File: src/rtl/nolan_led_pwm_lab3.sv
// -----------------------------------------------------------------------------
// nolan_led_pwm_lab3
//
// Brightness stage that sits after the LED blink core. Each blink waveform bit
// arriving on led_in is registered, optionally PWM-dimmed with a per-channel
// duty value, optionally inverted, and registered again onto led_pwm. Out of
// reset the block is in bypass (en = 0), so the pins follow led_in two cycles
// later.
//
// Optional feature macro: LED_PWM_FADE_EN
//   defined     : the effective duty ramps one step per PWM period toward its
//                 target (linear fade in/out following blink edges).
//   not defined : the effective duty jumps to its target at each period start.
//
// Ports
//   clk      : system clock, all logic on the rising edge
//   reset    : asynchronous active-low reset (0 = in reset)
//   cs       : slot select
//   read     : slot read strobe (not needed; reads are combinational)
//   write    : slot write strobe, register written when cs & write
//   addr     : register index
//                0..N_LED-1 duty[i]   8 presc   9 ctrl {inv,en}
//                10 status {pwm_cnt at [PWM_BITS+15:16], led_q at [N_LED-1:0]}
//   wr_data  : write data
//   rd_data  : read data, combinational on addr, zero for unlisted addresses
//   led_in   : blink waveform from the blink core
//   led_pwm  : registered pin drive
// -----------------------------------------------------------------------------
module nolan_led_pwm_lab3 #(
   parameter int N_LED    = 4,
   parameter int PWM_BITS = 8,
   parameter int PRESC_W  = 16
) (
   input  logic               clk,
   input  logic               reset,
   input  logic               cs,
   input  logic               read,
   input  logic               write,
   input  logic [4:0]         addr,
   input  logic [31:0]        wr_data,
   output logic [31:0]        rd_data,
   input  logic [N_LED-1:0]   led_in,
   output logic [N_LED-1:0]   led_pwm
);

   localparam logic [PWM_BITS-1:0] CNT_MAX = '1;
   localparam logic [PWM_BITS-1:0] CNT_ONE = 1;
   localparam logic [PRESC_W-1:0]  PC_ONE  = 1;

   // Register file
   logic [N_LED-1:0][PWM_BITS-1:0] duty_q, duty_d;
   logic [PRESC_W-1:0]             presc_q, presc_d;
   logic                           en_q, en_d;
   logic                           inv_q, inv_d;

   // Datapath state
   logic [N_LED-1:0]               led_q, led_d;
   logic [PRESC_W-1:0]             pc_q, pc_d;
   logic [PWM_BITS-1:0]            pwm_cnt_q, pwm_cnt_d;
   logic [N_LED-1:0][PWM_BITS-1:0] eff_q, eff_d;
   logic [N_LED-1:0]               led_pwm_q, led_pwm_d;

   // Combinational helpers
   logic                           wr_en;
   logic                           tick;
   logic                           pstart;
   logic [N_LED-1:0][PWM_BITS-1:0] tgt;
   logic [N_LED-1:0]               raw;
   logic [31:0]                    rd_data_c;

   // The read strobe and the unused upper write-data bits are deliberately
   // ignored; folding them here keeps that decision explicit.
   logic unused_sig;
   assign unused_sig = ^{read, wr_data};

   // ---------------------------------------------------------------------------
   // Next-state logic
   // ---------------------------------------------------------------------------
   always_comb begin
      wr_en     = cs & write;
      duty_d    = duty_q;
      presc_d   = presc_q;
      en_d      = en_q;
      inv_d     = inv_q;
      led_d     = led_in;
      pc_d      = pc_q;
      pwm_cnt_d = pwm_cnt_q;
      eff_d     = eff_q;

      // Register writes
      for (int i = 0; i < N_LED; i++) begin
         if (wr_en && (addr == 5'(i))) begin
            duty_d[i] = wr_data[PWM_BITS-1:0];
         end
      end
      if (wr_en && (addr == 5'd8)) begin
         presc_d = wr_data[PRESC_W-1:0];
      end
      if (wr_en && (addr == 5'd9)) begin
         en_d  = wr_data[0];
         inv_d = wr_data[1];
      end

      // Target duty follows the registered blink level; uses the duty value
      // already in the register, so a write landing on a period start is only
      // seen at the following period start.
      for (int i = 0; i < N_LED; i++) begin
         tgt[i] = led_q[i] ? duty_q[i] : '0;
      end

      tick   = (pc_q == presc_q);
      pstart = en_q & tick & (pwm_cnt_q == CNT_MAX);

      if (!en_d) begin
         // Disabled (or being disabled): counters and effective duty parked.
         pc_d      = '0;
         pwm_cnt_d = '0;
         eff_d     = '0;
      end else if (!en_q) begin
         // Enable edge: start a fresh period right away instead of waiting for
         // a period boundary.
         pc_d      = '0;
         pwm_cnt_d = '0;
`ifdef LED_PWM_FADE_EN
         eff_d     = '0;
`else
         eff_d     = tgt;
`endif
      end else begin
         pc_d = tick ? '0 : (pc_q + PC_ONE);
         // A new reload value restarts the prescaler so pc never sits above it.
         if (wr_en && (addr == 5'd8)) begin
            pc_d = '0;
         end
         if (tick) begin
            pwm_cnt_d = pwm_cnt_q + CNT_ONE;
         end
         if (pstart) begin
            for (int i = 0; i < N_LED; i++) begin
`ifdef LED_PWM_FADE_EN
               if (eff_q[i] < tgt[i]) begin
                  eff_d[i] = eff_q[i] + CNT_ONE;
               end else if (eff_q[i] > tgt[i]) begin
                  eff_d[i] = eff_q[i] - CNT_ONE;
               end
`else
               eff_d[i] = tgt[i];
`endif
            end
         end
      end

      // PWM compare; full-scale duty is forced high so it never drops out for
      // the one count where pwm_cnt == max.
      for (int i = 0; i < N_LED; i++) begin
         if (!en_q) begin
            raw[i] = led_q[i];
         end else if (eff_q[i] == CNT_MAX) begin
            raw[i] = 1'b1;
         end else begin
            raw[i] = (pwm_cnt_q < eff_q[i]);
         end
      end
      led_pwm_d = raw ^ {N_LED{inv_q}};
   end

   // ---------------------------------------------------------------------------
   // State registers
   // ---------------------------------------------------------------------------
   always_ff @(posedge clk or negedge reset) begin
      if (!reset) begin
         duty_q    <= '0;
         presc_q   <= '0;
         en_q      <= 1'b0;
         inv_q     <= 1'b0;
         led_q     <= '0;
         pc_q      <= '0;
         pwm_cnt_q <= '0;
         eff_q     <= '0;
         led_pwm_q <= '0;
      end else begin
         duty_q    <= duty_d;
         presc_q   <= presc_d;
         en_q      <= en_d;
         inv_q     <= inv_d;
         led_q     <= led_d;
         pc_q      <= pc_d;
         pwm_cnt_q <= pwm_cnt_d;
         eff_q     <= eff_d;
         led_pwm_q <= led_pwm_d;
      end
   end

   // ---------------------------------------------------------------------------
   // Read mux (independent of cs/read)
   // ---------------------------------------------------------------------------
   always_comb begin
      rd_data_c = '0;
      for (int i = 0; i < N_LED; i++) begin
         if (addr == 5'(i)) begin
            rd_data_c[PWM_BITS-1:0] = duty_q[i];
         end
      end
      case (addr)
         5'd8: rd_data_c[PRESC_W-1:0] = presc_q;
         5'd9: rd_data_c[1:0] = {inv_q, en_q};
         5'd10: begin
            rd_data_c[N_LED-1:0]        = led_q;
            rd_data_c[PWM_BITS+15:16]   = pwm_cnt_q;
         end
         default: ;
      endcase
   end

   assign rd_data = rd_data_c;
   assign led_pwm = led_pwm_q;

endmodule

File: config.mk
export PLATFORM = asap7
export DESIGN_NAME = nolan_led_pwm_lab3
export DESIGN_NICKNAME = d
export VERILOG_FILES = /design/src/rtl/nolan_led_pwm_lab3.sv
export SDC_FILE = /design/constraint.sdc
export NUM_CORES = 1
export LEC_CHECK = 0
export BUFFER_PORTS_ARGS = -buffer_cell BUFx4_ASAP7_75t_R
export CAP_MARGIN = 30
export CORE_AREA = 1 1 16 16.2
export CORNER = TC
export CTS_CLUSTER_SIZE = 12
export DETAILED_ROUTE_END_ITERATION = 16
export DIE_AREA = 0 0 17 17.2
export PLACE_DENSITY_LB_ADDON = 0.25
export SLEW_MARGIN = 20
export SYNTH_ARGS = -nofsm -noshare
export SYNTH_HDL_FRONTEND = slang
export SYNTH_SLANG_ARGS = --single-unit
File: constraint.sdc
# times in ps, capacitances in fF
create_clock -name clk -period 440 [get_ports clk]
set_input_delay 66 -clock clk [delete_from_list [all_inputs] [get_ports clk]]
set_output_delay 66 -clock clk [all_outputs]
set_load 2 [all_outputs]
==> flow_summary.json, run 1 <==
{
  "std_cell_rows": 56,
  "startpoint_type": "register",
  "grt_max_degree": 81,
  "area_of_the_mapped_netlist_um2": 99.4,
  "min_path_type": "in -> async",
  "postLayoutCoreUtil": 0.517,
  "drt_first_iter_violations": 223,
  "drt_first_pass_iters": 4,
  "vias_in_the_first_global_route": 6565,
  "max-cap-violations": 0,
  "drc": 0,
  "multiInputGateArea_um2": 48.2,
  "path_cells": "XOR2x2 -> OR4x1 -> OR5x1 -> NOR2x1 -> AOI21x1 -> BUFx6f -> AO221x1",
  "power.combinational.fraction": 0.216,
  "synth_seq_area_share": 0.435,
  "core_area_um2": 226,
  "grt_pass1_wl_um": 3500,
  "outcome": "completed",
  "timing.critical_path.arrival_ps": 448,
  "seq_cells_post_synth": 114,
  "rsz0062_at_grt": "no",
  "gp_weighted_congestion": 0.593,
  "die-area_um2": 292,
  "ctsHtreeMaxLevel": 4,
  "leakage_nw": 89.4,
  "cts_tree": "built",
  "synthDistinctLibCells": 35,
  "syn_inst": 694,
  "maximum_vdd_drop_v": 0.00216,
  "cts-buffers-inserted": 17,
  "clock_power_share": 0.401,
  "required_ps": 515,
  "final_hold_viol_count": 0,
  "fillers": 1203,
  "crit_fanout": 18,
  "clock_tree.buffer_depth": 2,
  "share_of_cells_above_drive_strength_1": 0.257,
  "finalMaxSlewViolations": 0,
  "insertion_delay_ps": 84,
  "height_of_the_die_um": 17.2,
  "power-per-cell-area_mw_per_mm2": 6970,
  "finalCriticalPeriod_ps": 374,
  "die_w_um": 17,
  "floorplan.io_pins": 82,
  "p_switching_uw": 265,
  "worst-setup-path-type": "reg -> reg",
  "detailroute.via_count": 7268,
  "drtAntennaViolNets": 0,
  "avgRoutedWirePerCell_um": 2.24,
  "vias_per_cell": 7.36,
  "cts.clk_slew.worst_paths_ps": 16,
  "n_antenna_cell": 0,
  "headroom_to_the_max_slew_limit": 0.651,
  "slowest_stage": "DFFASRHQNx1",
  "synth_warnings": 1,
  "io_buffer_count": 56,
  "cts_num_sinks": 114,
  "finalNetCount": 909,
  "power.sequential.fraction": 0.384,
  "global_route.usage.total": 0.0940,
  "area_growth_pct": 17.7,
  "internal-power_uw": 550,
  "finalSetupViolCount": 0,
  "start_util": 0.440,
  "finalCritPeriodShare": 0.850,
  "grt_overflow": 0,
  "achievable-frequency_mhz": 2670,
  "clock_skew_ps": 6.33,
  "cp_slowest_stage_delay_ps": 83,
  "total_routed_length_um": 2210,
  "synth_area_per_cell_um2": 0.143,
  "clk_root_buffer_cell": "BUFx4",
  "register_area_um2": 43.2,
  "worstMarginPinSlew_ps": 112,
  "fin_tns_setup_ps": 0,
  "hpwl_um": 1650,
  "critical_path.endpoint_type": "register",
  "swShare": 0.326
}
-- placed cells by master, fill, tap and decap left out, drive strengths merged, types with 10 or more instances in the layout --
cell type	instances
AND2	10
AND3	19
AND4	33
AO21	34
AO22	11
AO221	33
BUF	99
DFFASRHQN	114
INV	102
NAND2	63
NOR2	44
OA21	35
OAI21	13
OAI22	10
OR2	13
OR3	14
OR4	19
OR5	10
TIEHI	114
XOR2	28
-- synthesized netlist by cell type --
master | count | area share
DFFASRHQNx1 | 114 | 0.43
INVx1 | 90 | 0.040
NAND2x1 | 63 | 0.055
NOR2x1 | 44 | 0.039
BUFx2 | 42 | 0.031
OA21x2 | 35 | 0.036
AO21x1 | 34 | 0.030
AND4x1 | 33 | 0.034
AO221x1 | 33 | 0.048
XOR2x2 | 28 | 0.045
OR4x1 | 19 | 0.020
OR3x1 | 14 | 0.012
OAI21x1 | 13 | 0.015
OR2x2 | 13 | 0.011
AND3x1 | 12 | 0.011
AO22x1 | 11 | 0.015
OAI22x1 | 10 | 0.015
OR5x1 | 10 | 0.012
AOI22x1 | 8 | 0.012
OA222x2 | 8 | 0.014
AND2x2 | 7 | 0.0062
AND3x2 | 7 | 0.0072
OA211x2 | 7 | 0.0082
AND5x1 | 5 | 0.0059
AOI21x1 | 5 | 0.0059
BUFx3 | 5 | 0.0044
OA22x2 | 5 | 0.0073
NAND3x1 | 4 | 0.0065
AND2x4 | 3 | 0.0044
AO32x1 | 3 | 0.0035
AOI211x1 | 3 | 0.0053
BUFx6f | 3 | 0.0044
TIEHIx1 | 1 | 0.00044
TIELOx1 | 1 | 0.00044
XNOR2x2 | 1 | 0.0016
-- critical path, delay by kind of cell (launching register included) --
| family | cells | cell delay [ps] |
|---|---|---|
| XOR/XNOR | 1 | 37 |
| AND/OR/NAND/NOR | 3 | 121 |
| AO/OA/AOI/OAI | 2 | 81 |
| buffers and inverters | 1 | 38 |
| flip-flops | 1 | 83 |
-- flip-flops by register name, indices dropped and copies added (netlist names) --
name and flops:
duty_q 32, eff_q 32, en_q 1, inv_q 1
led_pwm 4, led_q 4, pc_q 16, presc_q 16
pwm_cnt_q 8
-- metrics by stage --
step	area [um^2]	instances	total power, mW	setup WS (ps)	hold WS (ps)
after floorplan	105	814	0.448	93.9	44.8
after global placement	111	949	0.489	54.1	75.1
after detailed placement	111	950	0.491	67.1	75.3
after CTS	116	985	0.816	65.1	5.73
after global routing	117	987	0.841	53.0	3.76
final	117	987	0.815	66.2	5.12
-- layout make-up --
cell class,instances,share of cell area
multi-input combinational,438,0.412
sequential,114,0.369
timing repair buffer,80,0.0707
tie,122,0.0456
inverter,90,0.0336
clock buffer,19,0.0318
tap,112,0.0279
clock inverter,12,0.00872
-- routing by layer --
| layer | vias up | wire length [um] | GRT usage |
|---|---|---|---|
| M1 | 2667 | - | - |
| M2 | 4100 | 862 | 0.232 |
| M3 | 453 | 1080 | 0.183 |
| M4 | 48 | 219 | 0.0261 |
| M5 | 0 | 48 | 0.0219 |
| M6 | 0 | 0 | 0 |
| M7 | - | 0 | 0 |
-- logic make-up (layout without fill, tap and decap cells) --
kind of cell / Yosys count / count (layout) / synth area share
simple gates: 234 / 234 / 0.224
compound gates: 175 / 175 / 0.215
buf+inv: 140 / 201 / 0.0792
flops: 114 / 114 / 0.435
xor+xnor: 29 / 29 / 0.0468
other cells: 2 / 122 / 0.000880
-- path summary, 6_finish.rpt --
kind                            start          end  slack, ps  cells after the start
setup / recovery              pc_q[0]     eff_q[7]         66                      7
hold / removal                  reset  presc_q[15]          5                      2
setup reg to reg              pc_q[0]     eff_q[7]         66                      7
hold reg to reg            duty_q[14]   duty_q[14]         75                      2
max in group asynchronous       reset   led_pwm[3]        324                      3
min in group clk            led_in[1]     led_q[1]          8                      2
-- power by group through the flow --
stage | sequential, mW | clock, mW | combinational (mW)
2_1_floorplan | 0.310 | 0 | 0.138
3_3_place_gp | 0.317 | 0 | 0.171
3_5_place_dp | 0.318 | 0 | 0.173
4_1_cts | 0.313 | 0.329 | 0.174
5_1_grt | 0.315 | 0.340 | 0.186
6_report | 0.313 | 0.327 | 0.176
-- what timing repair did --
| item | CTS | global route |
|---|---|---|
| endpoints found under the hold margin | 4 | 19 |
| setup buffers | 0 | 0 |
| resized for setup | 0 | 0 |
| hold buffers | 4 | 1 |
Note: power is estimated with default switching activity, not from simulation.
==> run 2: changes to the inputs <==
Clock period 440 ps to 308 ps, I/O delays scaled along.
==> run 2 against run 1 <==
  * The flow now finishes with violations (negative setup slack)
  * Clock skew grew 0.74 ps
  * Maximum frequency is 15% higher
  * First-iteration DRC count grew 8.5%
  * Utilization is 4.1 points higher
==> flow_summary.json, run 2 (synthesized netlist as in run 1, its figures left out) <==
{
  "required_ps": 371,
  "total_routed_length_um": 2330,
  "crit_fanout": 16,
  "start_util": 0.440,
  "internal-power_uw": 821,
  "finalCritPeriodShare": 1.06,
  "vias_in_the_first_global_route": 6837,
  "finalNetCount": 1007,
  "drtAntennaViolNets": 0,
  "std_cell_rows": 56,
  "postLayoutSetupSlackWorst_ps": -17.1,
  "io_buffer_count": 56,
  "gp_weighted_congestion": 0.587,
  "hpwl_um": 1740,
  "die_w_um": 17,
  "hold_sp": "wr_data[0]",
  "cpLargestDelayFamily": "simple AND/OR/NAND/NOR gates",
  "regToRegStartpoint": "pc_q[13]",
  "drt_first_pass_iters": 4,
  "final_hold_viol_count": 0,
  "detailroute.via_count": 7634,
  "finalSetupViolCount": 56,
  "worstSetupStartpoint": "pc_q[13]",
  "insertion_delay_ps": 86,
  "drt_first_iter_violations": 242,
  "clk_root_buffer_cell": "BUFx4",
  "achievable-frequency_mhz": 3080,
  "clock_power_share": 0.397,
  "cts_num_sinks": 114,
  "max-cap-violations": 0,
  "power.sequential.fraction": 0.358,
  "m4_wirelength_um": 195,
  "clock_skew_ps": 7.07,
  "height_of_the_die_um": 17.2,
  "finalMaxSlewViolations": 0,
  "failed_checks": "negative setup slack",
  "global_route.usage.total": 0.0977,
  "drc": 0,
  "clock_tree.buffer_depth": 2,
  "share_of_cells_above_drive_strength_1": 0.337,
  "place_inst": 1011,
  "avgRoutedWirePerCell_um": 2.14,
  "grt_max_degree": 56,
  "n_antenna_cell": 0,
  "die-area_um2": 292,
  "vias_per_cell": 7.03,
  "floorplan.io_pins": 82,
  "grt_pass1_wl_um": 3590,
  "outcome": "finished, violations left",
  "mostFrequentLayoutCells": "114 x DFFASRHQNx1, 114 x TIEHIx1, 89 x INVx1",
  "layoutNonFillerInstCount": 1086,
  "path_cells": "XOR2x2 -> OR4x1 -> OR5x1 -> NOR2x2 -> BUFx6f -> AND4x1 -> AO221x1",
  "timing.critical_path.arrival_ps": 388,
  "min_path_type": "in -> reg",
  "leakage_nw": 105,
  "fin_tns_setup_ps": -654,
  "core_area_um2": 226,
  "power.combinational.fraction": 0.245,
  "cts.clk_slew.worst_paths_ps": 17,
  "swShare": 0.330,
  "worst-setup-path-type": "reg -> reg",
  "grt_overflow": 0,
  "area_growth_pct": 27.0,
  "worstPathBufferInverterCount": 1,
  "ctsHtreeMaxLevel": 4,
  "cp_slowest_stage_delay_ps": 71,
  "cts_tree": "built",
  "finalCriticalPeriod_ps": 325,
  "maximum_vdd_drop_v": 0.00355,
  "slowest_stage": "DFFASRHQNx1",
  "startpoint_type": "register",
  "p_switching_uw": 404,
  "headroom_to_the_max_slew_limit": 0.441,
  "largest_regs": "duty_q x32, eff_q x32",
  "rsz0062_at_grt": "yes",
  "power-per-cell-area_mw_per_mm2": 9710,
  "worstMarginPinSlew_ps": 179,
  "critical_path.endpoint_type": "register",
  "route.m3.wl_um": 1150,
  "route.layer.m2.wl_um": 929,
  "cts-buffers-inserted": 17
}
run 2: cell types whose count changed in the layout (fill, tap and decap cells not counted), sizes merged:
cell / change
CKINVDC: +1
OA211: +1
BUF: +97
run 2: worst register-to-register path, delay by kind of cell, from the launching register on:
kind / cells / stage delay, ps
simple gates: 4 / 148
flops: 1 / 71
xor+xnor: 1 / 33
buf+inv: 1 / 29
compound gates: 1 / 21
run 2: power by group through the flow:
stage	clock network (mW)	registers (mW)	logic [mW]
detailed placement	0	0.446	0.283
finish	0.487	0.438	0.300
CTS	0.490	0.438	0.297
floorplan	0	0.443	0.199
global route	0.503	0.441	0.315
global placement	0	0.446	0.282
run 2: final cells by class:
| cell class | count | area (um^2) |
|---|---|---|
| clock buffer | 19 | 3.72 |
| clock inverter | 13 | 1.46 |
| fill | 1176 | 99.9 |
| inverter | 90 | 3.95 |
| multi-input combinational | 439 | 48.5 |
| sequential | 114 | 43.2 |
| tap | 112 | 3.27 |
| tie | 122 | 5.34 |
| timing repair buffer | 177 | 16.8 |
run 2: metal layers:
layer / track usage / part of all wire / up-vias
M5: 0.0216 / 0.022 / 0
M3: 0.194 / 0.49 / 408
M4: 0.0241 / 0.084 / 57
M6: 0 / 0 / 0
M1: - / - / 2867
M2: 0.240 / 0.40 / 4302
M7: 0 / 0 / -
run 2: metrics by stage:
step	power, mW	setup WS, ps	hold slack, ps	area, um^2	utilization
floorplan	0.642	-35.8	25.0	105	-
global placement	0.728	-17.7	58.7	117	0.519
detailed placement	0.730	-21.7	58.9	117	0.519
CTS	1.22	-18.7	2.30	126	0.555
global route	1.26	-25.5	0.294	126	0.558
finish	1.23	-17.1	4.00	126	0.558
run 2: repair_timing:
item,in CTS,in global routing
pin swaps,16,12
setup buffers,8,7
gates cloned,2,0
gates resized for setup,11,3
endpoints found under the setup margin,57,61
endpoints found under the hold margin,96,1
hold buffers,26,1
run 2: path summary, 6_finish.rpt:
check / cells after the start / to / slack [ps]
max in group asynchronous: 4 / eff_q[9] / 183
min in group asynchronous: 3 / presc_q[10] / 6
worst max register to register: 7 / eff_q[27] / -17
worst min register to register: 2 / duty_q[20] / 75
worst max-delay path: 7 / eff_q[27] / -17
worst min-delay path: 2 / duty_q[0] / 4
==> run 3: changes to the inputs <==
Settings changed: RECOVER_POWER set to 25.
==> run 3 against run 2 <==
  * The flow still finishes with violations (negative setup slack)
  * Die area did not move
  * Maximum frequency did not move
  * Final area barely moved
  * First-iteration DRC count did not move
  * Global-route usage did not move
==> flow_summary.json, run 3 (synthesized netlist as in run 1, its figures left out) <==
{
  "worstMarginPinSlew_ps": 282,
  "grt_max_degree": 56,
  "hpwl_um": 1740,
  "required_ps": 371,
  "avgRoutedWirePerCell_um": 2.14,
  "area_growth_pct": 26.9,
  "total_routed_length_um": 2330,
  "finalCritPeriodShare": 1.06,
  "n_antenna_cell": 0,
  "vias_in_the_first_global_route": 6837,
  "std_cell_rows": 56,
  "share_of_cells_above_drive_strength_1": 0.337,
  "ctsHtreeMaxLevel": 4,
  "clk_root_buffer_cell": "BUFx4",
  "crit_fanout": 16,
  "floorplan.io_pins": 82,
  "outcome": "finished, violations left",
  "timing.critical_path.arrival_ps": 388,
  "die-area_um2": 292,
  "cp_slowest_stage_delay_ps": 71,
  "io_buffer_count": 56,
  "grt_pass1_wl_um": 3590,
  "cts-buffers-inserted": 17,
  "slowest_stage": "DFFASRHQNx1",
  "register_area_um2": 43.2,
  "cts_num_sinks": 114,
  "drt_first_pass_iters": 4,
  "die_w_um": 17,
  "worst-setup-path-type": "reg -> reg",
  "global_route.usage.total": 0.0977,
  "finalMaxSlewViolations": 0,
  "r2r.worst_path.cells": 7,
  "insertion_delay_ps": 86,
  "mostFrequentLayoutCells": "114 x DFFASRHQNx1, 114 x TIEHIx1, 89 x INVx1",
  "route.layer.m2.wl_um": 929,
  "placement.setup.worst_slack_ps": -21.7,
  "leakage_nw": 105,
  "headroom_to_the_max_slew_limit": 0.118,
  "height_of_the_die_um": 17.2,
  "drt_first_iter_violations": 242,
  "placement.cell_area_um2": 117,
  "multiInputGateArea_um2": 48.5,
  "critical_path.endpoint_type": "register",
  "path_cells": "XOR2x2 -> OR4x1 -> OR5x1 -> NOR2x2 -> BUFx6f -> AND4x1 -> AO221x1",
  "m4_wirelength_um": 195,
  "failed_checks": "negative setup slack",
  "clock_skew_ps": 7.07,
  "finalNetCount": 1007,
  "timing.hold.worst_path_depth": 2,
  "drtAntennaViolNets": 0,
  "detailroute.via_count": 7634,
  "holdWs_ps": 4.00,
  "drc": 0,
  "finalSetupViolCount": 56,
  "cts_tree": "built",
  "route.m3.wl_um": 1150,
  "rsz0062_at_grt": "yes",
  "start_util": 0.440,
  "startpoint_type": "register",
  "power-per-cell-area_mw_per_mm2": 9710,
  "gp_weighted_congestion": 0.587,
  "clock_tree.buffer_depth": 2,
  "finalCriticalPeriod_ps": 325,
  "cts.clk_slew.worst_paths_ps": 17,
  "min_path_type": "in -> reg",
  "largest_regs": "duty_q x32, eff_q x32",
  "vias_per_cell": 7.03,
  "achievable-frequency_mhz": 3080,
  "core_area_um2": 226,
  "max-cap-violations": 0,
  "fin_area_um2": 126,
  "fillers": 1177,
  "maximum_vdd_drop_v": 0.00355,
  "regToRegStartpoint": "pc_q[13]",
  "hold_sp": "wr_data[0]",
  "postLayoutSetupSlackWorst_ps": -17.1,
  "final_hold_viol_count": 0,
  "worstSetupStartpoint": "pc_q[13]",
  "grt_overflow": 0
}
[run 3: cell types whose count changed in the layout (fill, tap and decap cells not counted)]
cell,delta
BUFx2,+1
BUFx4,-1
[run 3: cell type report]
class                           count  area share
Clock buffer                       19      0.0295
Clock inverter                     13      0.0116
Inverter                           90      0.0313
Multi-Input combinational cell    439       0.384
Sequential cell                   114       0.342
Tap cell                          112      0.0259
Tie cell                          122      0.0423
Timing Repair Buffer              177       0.133
[run 3: routing by layer]
metal  share of wire  track usage  vias up
M3              0.49        0.194      408
M1                 -            -     2867
M7                 0            0        -
M4             0.084       0.0241       57
M2              0.40        0.240     4302
M6                 0            0        0
M5             0.022       0.0216        0
[run 3: where the power goes]
| part | leakage (nW) | switching, mW | total [mW] | internal [mW] |
|---|---|---|---|---|
| Clock | 7.03 | 0.215 | 0.487 | 0.271 |
| Sequential | 19.3 | 0.0462 | 0.438 | 0.392 |
| Combinational | 78.9 | 0.143 | 0.300 | 0.158 |
| Total | 105 | 0.404 | 1.23 | 0.821 |
[run 3: worst max-delay path: cells and delay by family, from the launching register on]
kind,cells,cell delay (ps)
compound gates,1,21
xor+xnor,1,33
buf+inv,1,29
flops,1,71
simple gates,4,146
[run 3: path summary, 6_finish.rpt]
path	slack, ps	to
setup / recovery	-17	eff_q[27]
hold / removal	4	duty_q[0]
setup reg to reg	-17	eff_q[27]
hold reg to reg	75	duty_q[20]
max in group asynchronous	131	eff_q[9]
min in group asynchronous	32	presc_q[10]
[run 3: repair_timing]
item / in CTS / in global routing
pin swaps: 16 / 12
hold endpoints to repair: 96 / 1
gates cloned: 2 / 0
setup buffers: 8 / 7
setup endpoints to repair: 57 / 61
hold buffers: 26 / 1
resized for setup: 11 / 3
[run 3: through the flow]
step | cells | TNS, ps | total power [mW] | utilization
5_1_grt | 1086 | -1014 | 1.26 | 0.558
4_1_cts | 1079 | -700 | 1.22 | 0.555
6_report | 1086 | -654 | 1.23 | 0.558
3_5_place_dp | 1011 | -626 | 0.730 | 0.519
3_3_place_gp | 1011 | -422 | 0.728 | 0.519
2_1_floorplan | 814 | -944 | 0.642 | -
